`config.mk`:
```
export PLATFORM = asap7
export DESIGN_NAME = share_collector
export DESIGN_NICKNAME = d
export VERILOG_FILES = /design/src/rtl/share_collector.sv
export SDC_FILE = /design/constraint.sdc
export NUM_CORES = 1
export LEC_CHECK = 0
export CAP_MARGIN = 20
export CORE_ASPECT_RATIO = 1.4
export CORE_MARGIN = 1
export CORE_UTILIZATION = 45
export CORNER = BC
export CTS_CLUSTER_DIAMETER = 15
export DETAILED_ROUTE_END_ITERATION = 16
export DONT_BUFFER_PORTS = 1
export MAX_ROUTING_LAYER = M5
export PLACE_DENSITY = 0.65
export SETUP_SLACK_MARGIN = 15.0
export SLEW_MARGIN = 10
export SYNTH_ARGS = -nofsm -noshare
export SYNTH_HDL_FRONTEND = slang
export SYNTH_SLANG_ARGS = --single-unit
```
`constraint.sdc`:
```
# times in ps, capacitances in fF
create_clock -name clk -period 510 [get_ports clk]
set_input_delay 76.5 -clock clk [delete_from_list [all_inputs] [get_ports clk]]
set_output_delay 76.5 -clock clk [all_outputs]
set_load 5 [all_outputs]
```
`src/rtl/share_collector.sv`:
```
// rtl/share_collector.sv - leading-zero hit detector with hit FIFO and first-word-fall-through output
module share_collector #(
  parameter int FIFO_DEPTH = 4,
  parameter int CNT_W      = 32
) (
  input  logic                          clk,
  input  logic                          rst,
  input  logic                          enable,
  input  logic [5:0]                    target_zeros,
  input  logic                          in_valid,
  input  logic [63:0]                   in_nonce,
  input  logic [63:0]                   in_hash,
  output logic                          out_valid,
  input  logic                          out_ready,
  output logic [63:0]                   out_nonce,
  output logic [63:0]                   out_hash,
  output logic [CNT_W-1:0]              hash_count,
  output logic [CNT_W-1:0]              hit_count,
  output logic [15:0]                   drop_count,
  output logic [$clog2(FIFO_DEPTH):0]   fifo_level,
  output logic                          overflow
);

  localparam int AW = $clog2(FIFO_DEPTH);

  typedef enum logic {EMPTY, PRESENT} out_state_t;

  out_state_t    state;
  logic          s1_hit;
  logic [63:0]   s1_nonce;
  logic [63:0]   s1_hash;
  logic [63:0]   mem_nonce [FIFO_DEPTH];
  logic [63:0]   mem_hash  [FIFO_DEPTH];
  logic [AW-1:0] wr_ptr;
  logic [AW-1:0] rd_ptr;
  logic [AW:0]   level_nxt;
  logic [63:0]   zero_mask;
  logic          qual;
  logic          hit_now;
  logic          full;
  logic          pop;
  logic          push;
  logic          drop;

  // Mask covers the top target_zeros bits; N=0 yields an empty mask so everything hits.
  assign zero_mask = ~({64{1'b1}} >> target_zeros);
  assign hit_now   = ((in_hash & zero_mask) == 64'd0);
  assign qual      = in_valid && enable;
  assign full      = (fifo_level == (AW+1)'(FIFO_DEPTH));
  assign pop       = out_valid && out_ready;
  assign push      = s1_hit && (!full || pop);
  assign drop      = s1_hit && full && !pop;

  always_comb begin
    level_nxt = fifo_level;
    if (push && !pop)
      level_nxt = fifo_level + (AW+1)'(1);
    else if (pop && !push)
      level_nxt = fifo_level - (AW+1)'(1);
  end

  always_ff @(posedge clk or posedge rst) begin
    if (rst) begin
      s1_hit     <= 1'b0;
      s1_nonce   <= '0;
      s1_hash    <= '0;
      wr_ptr     <= '0;
      rd_ptr     <= '0;
      fifo_level <= '0;
      hash_count <= '0;
      hit_count  <= '0;
      drop_count <= '0;
      overflow   <= 1'b0;
      state      <= EMPTY;
      out_valid  <= 1'b0;
    end else begin
      s1_hit   <= qual && hit_now;
      s1_nonce <= in_nonce;
      s1_hash  <= in_hash;
      if (qual && hash_count != {CNT_W{1'b1}})
        hash_count <= hash_count + CNT_W'(1);
      if (push) begin
        wr_ptr <= wr_ptr + AW'(1);
        if (hit_count != {CNT_W{1'b1}})
          hit_count <= hit_count + CNT_W'(1);
      end
      if (pop)
        rd_ptr <= rd_ptr + AW'(1);
      if (drop) begin
        overflow <= 1'b1;
        if (drop_count != 16'hFFFF)
          drop_count <= drop_count + 16'd1;
      end
      fifo_level <= level_nxt;
      case (state)
        EMPTY: if (level_nxt != '0) begin
          state     <= PRESENT;
          out_valid <= 1'b1;
        end
        PRESENT: if (level_nxt == '0) begin
          state     <= EMPTY;
          out_valid <= 1'b0;
        end
        default: begin
          state     <= EMPTY;
          out_valid <= 1'b0;
        end
      endcase
    end
  end

  // Storage is never reset: occupancy is tracked by the pointers and the output is gated.
  always_ff @(posedge clk) begin
    if (push) begin
      mem_nonce[wr_ptr] <= s1_nonce;
      mem_hash[wr_ptr]  <= s1_hash;
    end
  end

  assign out_nonce = out_valid ? mem_nonce[rd_ptr] : 64'd0;
  assign out_hash  = out_valid ? mem_hash[rd_ptr]  : 64'd0;

endmodule

```
==> results.md, run 1 <==
- CP delay by family, top: flip-flops
- Via Count: 29,900
- Critical path data arrival time: 333 ps
- Leakage Power: 0.339 µW
- Final setup viols: 0
- Count of final hold-check violations: 0
- Largest net degree at the start of global routing: 129
- Area Overhead vs Synth: 9.33%
- Power per cell area: 7600 nW/µm²
- Clock network fraction of total power: 0.407
- Share of layout cells above drive strength 1: 0.385
- Row count: 141
- Avg Cell Area, Syn: 0.141 µm²
- First-pass GRT wire length: 15.5 mm
- FF-to-FF path depth: 6
- Pre-CTS WS: 166 ps
- Placed Cells: 3,727
- WL M4: 1.29 mm
- Hold-fix buffers, CTS: 256
- Worst Tran Pin Value: 250 ps
- Total global routing overflow: 0
- WP depth: 3
- CTS Buffer Depth: 3
- Routed length per placed instance: 2.58 µm
- Fin Setup TNS: 0 ps
- Worst path max stage delay: 95 ps
- Clock sinks: 731
- Total routing usage reported by global routing: 0.136
- FF+latch count, synth: 731
- Seq/Total Area, Yosys: 0.494
- Mapped Cells: 3,327
- DR vias/cell: 7.38
- IO Pins: 352
- M2 wire length: 4.11 mm
- CP endpoint: out_hash[2]
- Nets: 3,808
- Crit path from: rd_ptr[0]$_DFFE_PP0P_
- Initial Utilization: 0.453
- CP Data Required Time: 434 ps
- Vias in the first global route: 26,900
- Slew HR: 0.218
- Clk slew on worst S/H paths: 18 ps
- Netlist cell types: 38
- Critical path buffer and inverter count: 1
- Final GP Congestion: 0.642
- Period utilization: 0.802
- Crit Path Class: reg2out
- Number of gates resized after CTS: 0
- Final worst-path setup slack: 101 ps
- DIE HEIGHT: 40.2 µm
- M3 WL: 4.83 mm
- Worst reg2reg path endpoint: mem_nonce[3][15]$_DFFE_PP_
- Clock root buffer: BUFx8
- CTS tree: done
- Worst R2R Setup Slack: 148 ps
- Outcome: completed
- Post-DP HPWL: 6.73 mm
- CP Max Fanout: 51
- Number of buffers added on ports: 0
- Initial DRT Pass Iterations: 6
- Post-layout minimum cycle time: 409 ps
- Die area: 1180 µm²
- RSZ-0062 raised after global routing: false
- Fin Hold WS: 8.09 ps
- Fin cells: 4,051
- Slowest cell on crit path: DFFASRHQNx1
- H-Tree Depth: 2
- Worst-skew pair later-pin latency: 76 ps
- Synthesized area: 470 µm²
- Number of diodes: 0
- Top cells by area, synth: DFFHQNx1 (32%), DFFASRHQNx1 (18%), NAND2x1 (9.7%)
- Worst r2r src: out_valid$_DFFE_PP0P_
- CTS Buf Count: 37
- Cell taking the most area after synthesis: DFFHQNx1
- Post-CTS setup buffer count: 0
- Psw: 963 µW
- Type of origin of the critical path: register
- Max VDD drop: 7.74 mV
- CP endpoint kind: output port
- Max-cap violations: 0
- Drt drc: 0
- Routed wire length: 10.5 mm
- Total Power: 3900 µW
- Pint: 2940 µW
- Synth Warn #: 1
- Core footprint: 1040 µm²
- DR iter-0 viols: 739
- Antenna-violating nets left: 0
- Net Sw Frac: 0.247
- Die Wd: 29.3 µm
- Max Slew Vio Count: 0
- Yosys top cell area share: 0.318
- Comb power frac: 0.064
- Clock skew: 7.47 ps
- Hold Crit Class: in2reg
- Max Freq: 2.44 GHz
- CP Cell Sequence: BUFx3 > OA211x2 > OA21x2
- Reg power frac: 0.529
[worst min-delay path by stage]
stage	from	to	slack, ps	cells past startpoint
2_1_floorplan	mem_hash[0][43]$_DFFE_PP_	mem_hash[0][43]$_DFFE_PP_	37	1
3_3_place_gp	mem_hash[0][63]$_DFFE_PP_	mem_hash[0][63]$_DFFE_PP_	37	1
3_5_place_dp	mem_hash[2][47]$_DFFE_PP_	mem_hash[2][47]$_DFFE_PP_	38	1
4_1_cts	in_nonce[28]	s1_nonce[28]$_DFF_PP0_	1	2
5_1_grt	in_nonce[32]	s1_nonce[32]$_DFF_PP0_	0.1	2
6_report	in_hash[46]	s1_hash[46]$_DFF_PP0_	8	2
[power groups by stage]
stage / combinational (µW) / clock (µW) / sequential (µW)
CTS: 251 / 1610 / 2070
floorplan: 190 / 0 / 2130
global placement: 201 / 0 / 2130
detailed placement: 201 / 0 / 2130
global route: 264 / 1660 / 2070
finish: 251 / 1590 / 2070
[cells in the final DEF, fill, tap and decap left out, types with 6 or more instances in the layout]
cell type,n
DFFASRHQNx1,219
OA21x2,411
OR2x2,12
AOI21x1,259
OR4x1,40
TIEHIx1,219
BUFx6f,14
BUFx3,44
BUFx2,259
DFFHQNx1,512
XNOR2x2,55
OR5x1,24
OR3x1,34
NOR2x1,14
AND3x1,17
INVx1,349
OAI21x1,16
BUFx16f,34
OA211x2,261
AO32x1,6
AO21x1,20
NAND2x1,523
AND4x1,6
AND2x2,279
INVx3,7
XNOR2x1,10
[cells by family (layout without fill, tap and decap cells)]
family          after synthesis  in the layout  share of synthesized area
compound gates              982            982                      0.231
xor+xnor                     65             65                     0.0225
fa+ha+maj                     2              2                   0.000559
buf+inv                     581            734                     0.0686
flops                       731            731                      0.494
other cells                   1            219                  0.0000931
simple gates                965            965                      0.183
[per-stage QoR]
| stage | area, µm² | util |
|---|---|---|
| final | 514 | 0.495 |
| after global routing | 514 | 0.495 |
| after CTS | 514 | 0.495 |
| after detailed placement | 479 | 0.462 |
| after global placement | 479 | 0.462 |
| after floorplan | 479 | - |
[synthesized netlist by cell type]
master,count
AND4x2,1
AO22x1,3
OA21x2,411
OA211x2,261
BUFx3,3
NAND2x1,523
NAND2x2,1
NOR2x1,14
BUFx6f,1
INVx2,1
AO21x1,20
AO221x1,1
OAI22x1,1
NOR3x1,1
OR3x1,36
DFFHQNx1,512
AOI21x1,259
AND4x1,6
AND5x1,1
AO32x1,6
OA22x2,2
OAI21x1,16
OR3x2,3
AO222x2,1
DFFASRHQNx1,219
MAJx2,2
AND2x2,279
AO211x2,1
TIEHIx1,1
INVx1,351
AND3x1,21
XNOR2x1,10
OR5x1,24
OR4x1,40
BUFx2,225
XNOR2x2,55
OR2x2,12
OR4x2,3
[layer usage]
metal | global-route usage | vias up | part of all wire
M1 | - | 11400 | -
M2 | 0.251 | 16700 | 0.39
M3 | 0.206 | 1635 | 0.46
M4 | 0.0410 | 212 | 0.12
M5 | 0.0153 | 0 | 0.021
M6 | - | 0 | 0
M7 | - | - | 0
[state kept, by name, summed over array words and instances, names as in the netlist]
signal	count
drop_count	16
fifo_level	3
hash_count	32
hit_count	32
mem_hash	256
mem_nonce	256
out_valid	1
overflow	1
rd_ptr	2
s1_hash	64
s1_hit	1
s1_nonce	64
state	1
wr_ptr	2
[final cells by class]
class	instances	area (µm²)
Timing Repair Buffer	314	24.6
Clock inverter	16	1.66
Multi-Input combinational cell	2014	206
Fill cell	5269	525
Tap cell	353	10.3
Clock buffer	52	14.2
Sequential cell	731	232
Inverter	352	15.5
Tie cell	219	9.58
Power figures use the tool's default switching activity.
==> run 2, diff against run 1 <==
--- a/config.mk
+++ b/config.mk
@@ -14,7 +14,7 @@
 export DETAILED_ROUTE_END_ITERATION = 16
 export DONT_BUFFER_PORTS = 1
 export MAX_ROUTING_LAYER = M5
-export PLACE_DENSITY = 0.65
+export PLACE_DENSITY = 0.67
 export SETUP_SLACK_MARGIN = 15.0
 export SLEW_MARGIN = 10
 export SYNTH_ARGS = -nofsm -noshare
==> constraint.sdc (replaced) <==
# times in ps, capacitances in fF
create_clock -name clk -period 345 [get_ports clk]
set_input_delay 51.75 -clock clk [delete_from_list [all_inputs] [get_ports clk]]
set_output_delay 51.75 -clock clk [all_outputs]
set_load 5 [all_outputs]
==> run 2 against run 1 <==
Against the previous run:
- die area unchanged
- clock skew up 2.7 ps
- non-clock buffer count up 329
- clock power up 60%
- critical path type unchanged
- critical endpoint is now out_hash[44]
==> results.md, run 2 (synthesis results as in run 1) <==
- Outcome: completed
- Largest regs: mem_hash: 256 flops, mem_nonce: 256 flops
- Worst r2r src: hash_count[14]$_DFFE_PP0P_
- Die area: 1180 µm² (unchanged)
- Via Count: 31,800 (+6.3%)
- Pint: 4620 µW (+57%)
- Slew HR: 0.441 (+0.222)
- FF-to-FF path depth: 6 (unchanged)
- Hold Path Sink: rd_ptr[0]$_DFFE_PP0P_
- Vias in the first global route: 28,500 (+6.0%)
- Commonest non-fill, non-tap cell in the layout: BUFx2
- Worst R2R Setup Slack: 58 ps (-90 ps)
- Most frequent cells in the layout: BUFx2 (529), NAND2x1 (521), DFFHQNx1 (512)
- Power per cell area: 11,100 nW/µm² (+46%)
- WL M4: 1.30 mm (+0.46%)
- Critical path data arrival time: 281 ps (-51 ps)
- Post-DP HPWL: 6.83 mm (+1.5%)
- Clock skew: 10.2 ps (+2.72 ps)
- Clk slew on worst S/H paths: 18 ps (about the same)
- Routing usage on M3: 0.216 (+0.0107)
- CP endpoint kind: output port
- Max-cap violations: 0 (unchanged)
- Clock sinks: 731 (unchanged)
- Worst reg2reg path endpoint: hash_count[7]$_DFFE_PP0P_
- Fin util: 0.526 (+0.0315)
- DR iter-0 viols: 595 (-19%)
- Number of buffers added on ports: 0 (unchanged)
- Busiest grt layer: M2
- Antenna-violating nets left: 0 (unchanged)
- Share of layout cells above drive strength 1: 0.436 (+0.0513)
- Final GP Congestion: 0.621 (-3.3%)
- Initial Utilization: 0.453 (unchanged)
- Count of final hold-check violations: 0 (unchanged)
- Comb power frac: 0.078 (+0.014)
- Leakage Power: 0.366 µW (+7.8%)
- Period utilization: 0.966
- Final setup viols: 0 (unchanged)
- First-pass GRT wire length: 15.9 mm (+2.6%)
- Worst-skew pair later-pin latency: 78 ps (+2 ps)
- Post-layout minimum cycle time: 333 ps
- Max Freq: 3.00 GHz
- Max VDD drop: 9.14 mV (+18%)
- Drt drc: 0 (unchanged)
- Row count: 141 (unchanged)
- CTS Buf Count: 38 (+2.7%)
- M3 WL: 5.26 mm (+8.9%)
- Routed length per placed instance: 2.48 µm (-3.8%)
- Net Sw Frac: 0.237 (-0.00952)
- Max Slew Vio Count: 0 (unchanged)
- CTS tree: done
- Hold Path Depth: 4 (+2)
- RSZ-0062 raised after global routing: true
- Reg power frac: 0.504 (-0.025)
- IO Pins: 352 (unchanged)
- CTS Buffer Depth: 3 (unchanged)
- Psw: 1440 µW (+49%)
- CP Max Fanout: 25 (-51%)
- Fin Setup TNS: 0 ps (unchanged)
- M2 wire length: 4.08 mm (-0.85%)
- Area Overhead vs Synth: 16.3%
- Die Wd: 29.3 µm (unchanged)
- Clock network fraction of total power: 0.419 (+0.012)
- Hold Crit Class: in2reg
- M2 GRT Util: 0.245 (-0.00547)
- Clock root buffer: BUFx8
- Core footprint: 1040 µm² (unchanged)
- Total global routing overflow: 0 (unchanged)
- DR vias/cell: 7.25 (-1.8%)
- Total Power: 6060 µW (+55%)
- Largest net degree at the start of global routing: 82 (-36%)
- CP Data Required Time: 293 ps (-140 ps)
- Routed wire length: 10.9 mm (+4.0%)
- Total routing usage reported by global routing: 0.138 (+0.00173)
- Crit Path Class: reg2out
- Type of origin of the critical path: register
- Nets: 4,138 (+8.7%)
- DIE HEIGHT: 40.2 µm (unchanged)
- M4 usage: 0.0389 (-0.00211)
- Worst Tran Pin Value: 179 ps (-71.1 ps)
- Initial DRT Pass Iterations: 4 (-2)
- Number of diodes: 0 (unchanged)
- Hold wc startpoint: out_ready
- H-Tree Depth: 2 (unchanged)
==> run 2: cell count changes in the layout (fill, tap and decap cells not counted), sizes merged <==
| cell | previous run | this run |
|---|---|---|
| INV | 367 | 357 |
| BUF | 366 | 706 |
| CKINVDC | 1 | 2 |
==> run 2: worst max path at each step <==
stage,startpoint,end,slack (ps),depth (start not counted)
floorplan,rst,drop_count[0]$_DFFE_PP0P_,90,1
global placement,hit_count[1]$_DFFE_PP0P_,hit_count[2]$_DFFE_PP0P_,69,7
detailed placement,hit_count[1]$_DFFE_PP0P_,hit_count[2]$_DFFE_PP0P_,67,7
CTS,rd_ptr[0]$_DFFE_PP0P_,out_nonce[59],16,5
global route,rd_ptr[0]$_DFFE_PP0P_,out_hash[49],3,6
finish,rd_ptr[0]$_DFFE_PP0P_,out_hash[44],12,6
==> run 2: power by group through the flow <==
| stage | combinational [µW] | clock, µW | sequential (µW) |
|---|---|---|---|
| after global placement | 300 | 0 | 3150 |
| after detailed placement | 301 | 0 | 3150 |
| after global routing | 492 | 2650 | 3050 |
| after CTS | 438 | 2570 | 3060 |
| after floorplan | 281 | 0 | 3150 |
| final | 472 | 2540 | 3050 |
==> run 2: final cells by class <==
class	instances	area (µm²)
sequential	731	232
fill	4946	492
multi-input combinational	2014	206
clock inverter	7	1.09
tap	353	10.3
tie	219	9.58
timing repair buffer	643	55.0
clock buffer	63	16.9
inverter	352	15.5
==> run 2: layer usage <==
metal	part of all wire	up-vias
M1	-	12000
M2	0.37	17600
M3	0.48	1930
M4	0.12	218
M5	0.022	0
M6	0	0
M7	0	-
==> run 2: critical path, stage by stage (launching register included) <==
cell	delay (ps)
DFFASRHQNx1	44
BUFx3	17
BUFx6f	17
BUFx8	42
NAND2x1	10
OA211x2	20
OA21x2	24
==> run 2: per-stage QoR <==
stage | worst slack (ps) | instance area [µm²] | hold slack (ps) | instances
floorplan | 90.1 | 479 | 36.5 | 3545
global placement | 69.4 | 484 | 37.2 | 3759
detailed placement | 67.3 | 484 | 37.5 | 3759
CTS | 16.2 | 540 | 0.0615 | 4352
global route | 2.56 | 546 | 1.29 | 4382
finish | 11.9 | 546 | 5.98 | 4382
==> run 2: what timing repair did <==
item                                    CTS  global route
pin swaps                                 0            29
hold endpoints to repair                186             1
setup buffers                             0            14
gates resized for setup                   6            75
gates cloned                              0            15
endpoints found under the setup margin   52           113
hold buffers                            523             1
==> run 3, diff against run 2 <==
--- a/config.mk
+++ b/config.mk
@@ -10,11 +10,11 @@
 export CORE_MARGIN = 1
 export CORE_UTILIZATION = 45
 export CORNER = BC
+export CTS_BUF_LIST = BUFx2_ASAP7_75t_R
 export CTS_CLUSTER_DIAMETER = 15
 export DETAILED_ROUTE_END_ITERATION = 16
 export DONT_BUFFER_PORTS = 1
-export MAX_ROUTING_LAYER = M5
-export PLACE_DENSITY = 0.67
+export PLACE_DENSITY = 0.68
 export SETUP_SLACK_MARGIN = 15.0
 export SLEW_MARGIN = 10
 export SYNTH_ARGS = -nofsm -noshare
==> run 3 against run 2 <==
Against the previous run:
- via count rose by 9.5%
- cell count rose by 12%
- critical path depth rose by 1
- first-iteration DRC count rose by 17%
- power fell by 7.5%
- critical path type unchanged
- fmax fell by 0.85%
- largest power group unchanged
- sequential power barely moved
- global-route usage fell by 2.3 points
- non-clock buffer count rose by 374
- count of clock-buffer cells in the layout rose by 127
==> results.md, run 3 (synthesis results as in run 1) <==
- CP delay by family, top: buffers and inverters
- FF-to-FF path depth: 6 (unchanged)
- Drt drc: 0 (unchanged)
- Number of diodes: 0 (unchanged)
- Worst reg2reg path endpoint: hash_count[16]$_DFFE_PP0P_
- Area Overhead vs Synth: 23.6%
- Area occupied by multi-input gates: 207 µm² (+0.85%)
- CTS Buf Count: 120 (+220%)
- Final setup viols: 0 (unchanged)
- Core footprint: 1040 µm² (unchanged)
- Final worst-path setup slack: 9.01 ps (-2.86 ps)
- Crit Path Class: reg2out
- Busiest grt layer: M2
- M3 WL: 5.96 mm (+13%)
- Largest regs: mem_hash: 256 flops, mem_nonce: 256 flops
- Power per cell area: 9660 nW/µm² (-13%)
- CTS tree: done
- Antenna-violating nets left: 0 (unchanged)
- Share of layout cells above drive strength 1: 0.507 (+0.0706)
- Row count: 141 (unchanged)
- Die Wd: 29.3 µm (unchanged)
- Slew HR: 0.314 (-0.126)
- First-pass GRT wire length: 17.3 mm (+8.6%)
- Die area: 1180 µm² (unchanged)
- Slowest cell on crit path: DFFASRHQNx1
- Pre-CTS WS: 66.3 ps (-1.05 ps)
- CP Cell Sequence: BUFx6f > BUFx16f > BUFx6f > BUFx16f > NAND2x1 > OA211x2 > OA21x2
- Number of buffers added on ports: 0 (unchanged)
- Fin cells: 4,908 (+12%)
- Leakage Power: 0.386 µW (+5.4%)
- Outcome: completed
- Worst path max stage delay: 51 ps (+6 ps)
- Area taken by flip-flops and latches: 232 µm² (unchanged)
- Largest net degree at the start of global routing: 104 (+27%)
- DR vias/cell: 7.08 (-2.2%)
- RSZ-0062 raised after global routing: true
- Clock skew: 8.81 ps (-1.38 ps)
- Max Slew Vio Count: 0 (unchanged)
- Routed length per placed instance: 2.48 µm (about the same)
- Critical path buffer and inverter count: 4 (+1)
- Post-layout minimum cycle time: 336 ps (+2.86 ps)
- Initial DRT Pass Iterations: 5 (+1)
- Type of origin of the critical path: register
- Routing usage on M3: 0.235 (+0.0192)
- Placed Cells: 3,751 (-0.21%)
- Routed wire length: 12.2 mm (+12%)
- Hold Path Depth: 6 (+2)
- M2 wire length: 4.30 mm (+5.6%)
- Final GP Congestion: 0.574 (-7.5%)
- Period utilization: 0.974 (+0.00830)
- Total routing usage reported by global routing: 0.115 (-0.0225)
- Worst R2R Setup Slack: 49 ps (-8 ps)
- Max-cap violations: 0 (unchanged)
- CP Max Fanout: 8 (-68%)
- M4 usage: 0.0428 (+0.00387)
- Hold Path Sink: s1_nonce[43]$_DFF_PP0_
- Critical path data arrival time: 284 ps (+3 ps)
- Fill cells: 4,940 (-0.12%)
- Nets: 4,594 (+11%)
- CTS Buffer Depth: 3 (unchanged)
- M2 GRT Util: 0.261 (+0.0154)
- Worst-skew pair later-pin latency: 96 ps (+18 ps)
- DR iter-0 viols: 695 (+17%)
- CP Data Required Time: 293 ps (about the same)
- DIE HEIGHT: 40.2 µm (unchanged)
- Via Count: 34,800 (+9.5%)
- CP endpoint kind: output port
- Vias in the first global route: 31,100 (+9.3%)
- Count of final hold-check violations: 0 (unchanged)
- Max VDD drop: 5.69 mV (-38%)
- Hold Crit Class: in2reg
- Max Freq: 2.98 GHz (-0.85%)
- Worst r2r src: hash_count[14]$_DFFE_PP0P_
- Clock root buffer: BUFx2
- Hold wc startpoint: in_nonce[43]
- Worst Tran Pin Value: 219 ps (+40.5 ps)
- Clk slew on worst S/H paths: 21 ps (+3 ps)
- Total global routing overflow: 0 (unchanged)
- Post-DP HPWL: 6.96 mm (+1.8%)
- WL M4: 1.60 mm (+23%)
- Fin Hold WS: 14.8 ps (+8.84 ps)
- IO Pins: 352 (unchanged)
- Commonest non-fill, non-tap cell in the layout: BUFx2
- Most frequent cells in the layout: BUFx2 (1,044), DFFHQNx1 (512), NAND2x1 (491)
- Clock sinks: 731 (unchanged)
- Initial Utilization: 0.453 (unchanged)
- H-Tree Depth: 3 (+1)
- Fin Setup TNS: 0 ps (unchanged)
## run 3: tightest hold or removal path: cells and delay by family
| family | cells | cell delay (ps) |
|---|---|---|
| buf+inv | 6 | 73 |
## run 3: power by group
group          total, µW  internal [µW]  switching [µW]
Clock               1950            746            1210
Combinational        616            340             275
Sequential          3040           2980            61.2
Total               5610           4060            1540
## run 3: metrics by stage
stage,utilization,instance area [µm²],total power (µW)
floorplan,-,479,3430
global placement,0.465,483,3450
detailed placement,0.465,483,3450
CTS,0.542,563,5540
global route,0.559,581,5760
finish,0.559,581,5610
## run 3: area by class of cell
class,count,area share
inverter,352,0.0268
tie,219,0.0165
sequential,731,0.400
tap,353,0.0177
multi-input combinational,2014,0.357
timing repair buffer,1017,0.154
clock inverter,32,0.00331
clock buffer,190,0.0239
## run 3: what timing repair did
action,4_1_cts,5_1_grt
hold buffers,800,54
pin swaps,64,100
setup buffers,7,28
gates resized for setup,97,125
setup endpoints to repair,128,128
gates cloned,10,36
hold endpoints to repair,208,48
## run 3: per-layer routing
layer / part of all wire / vias to the layer above
M1: - / 13000
M2: 0.35 / 19000
M3: 0.49 / 2435
M4: 0.13 / 335
M5: 0.026 / 2
M6: 0 / 0
M7: 0 / -
## run 3: worst max path at each step
stage                                          start                         end  slack [ps]  cells after the start
after floorplan                                  rst   drop_count[0]$_DFFE_PP0P_          90                      1
after global placement    hash_count[15]$_DFFE_PP0P_  hash_count[30]$_DFFE_PP0P_          69                      6
after detailed placement  hash_count[14]$_DFFE_PP0P_  hash_count[30]$_DFFE_PP0P_          66                      6
after CTS                      rd_ptr[0]$_DFFE_PP0P_                out_hash[19]         -10                      5
after global routing           rd_ptr[0]$_DFFE_PP0P_               out_nonce[35]         -13                      7
final                          rd_ptr[0]$_DFFE_PP0P_               out_nonce[35]           9                      7
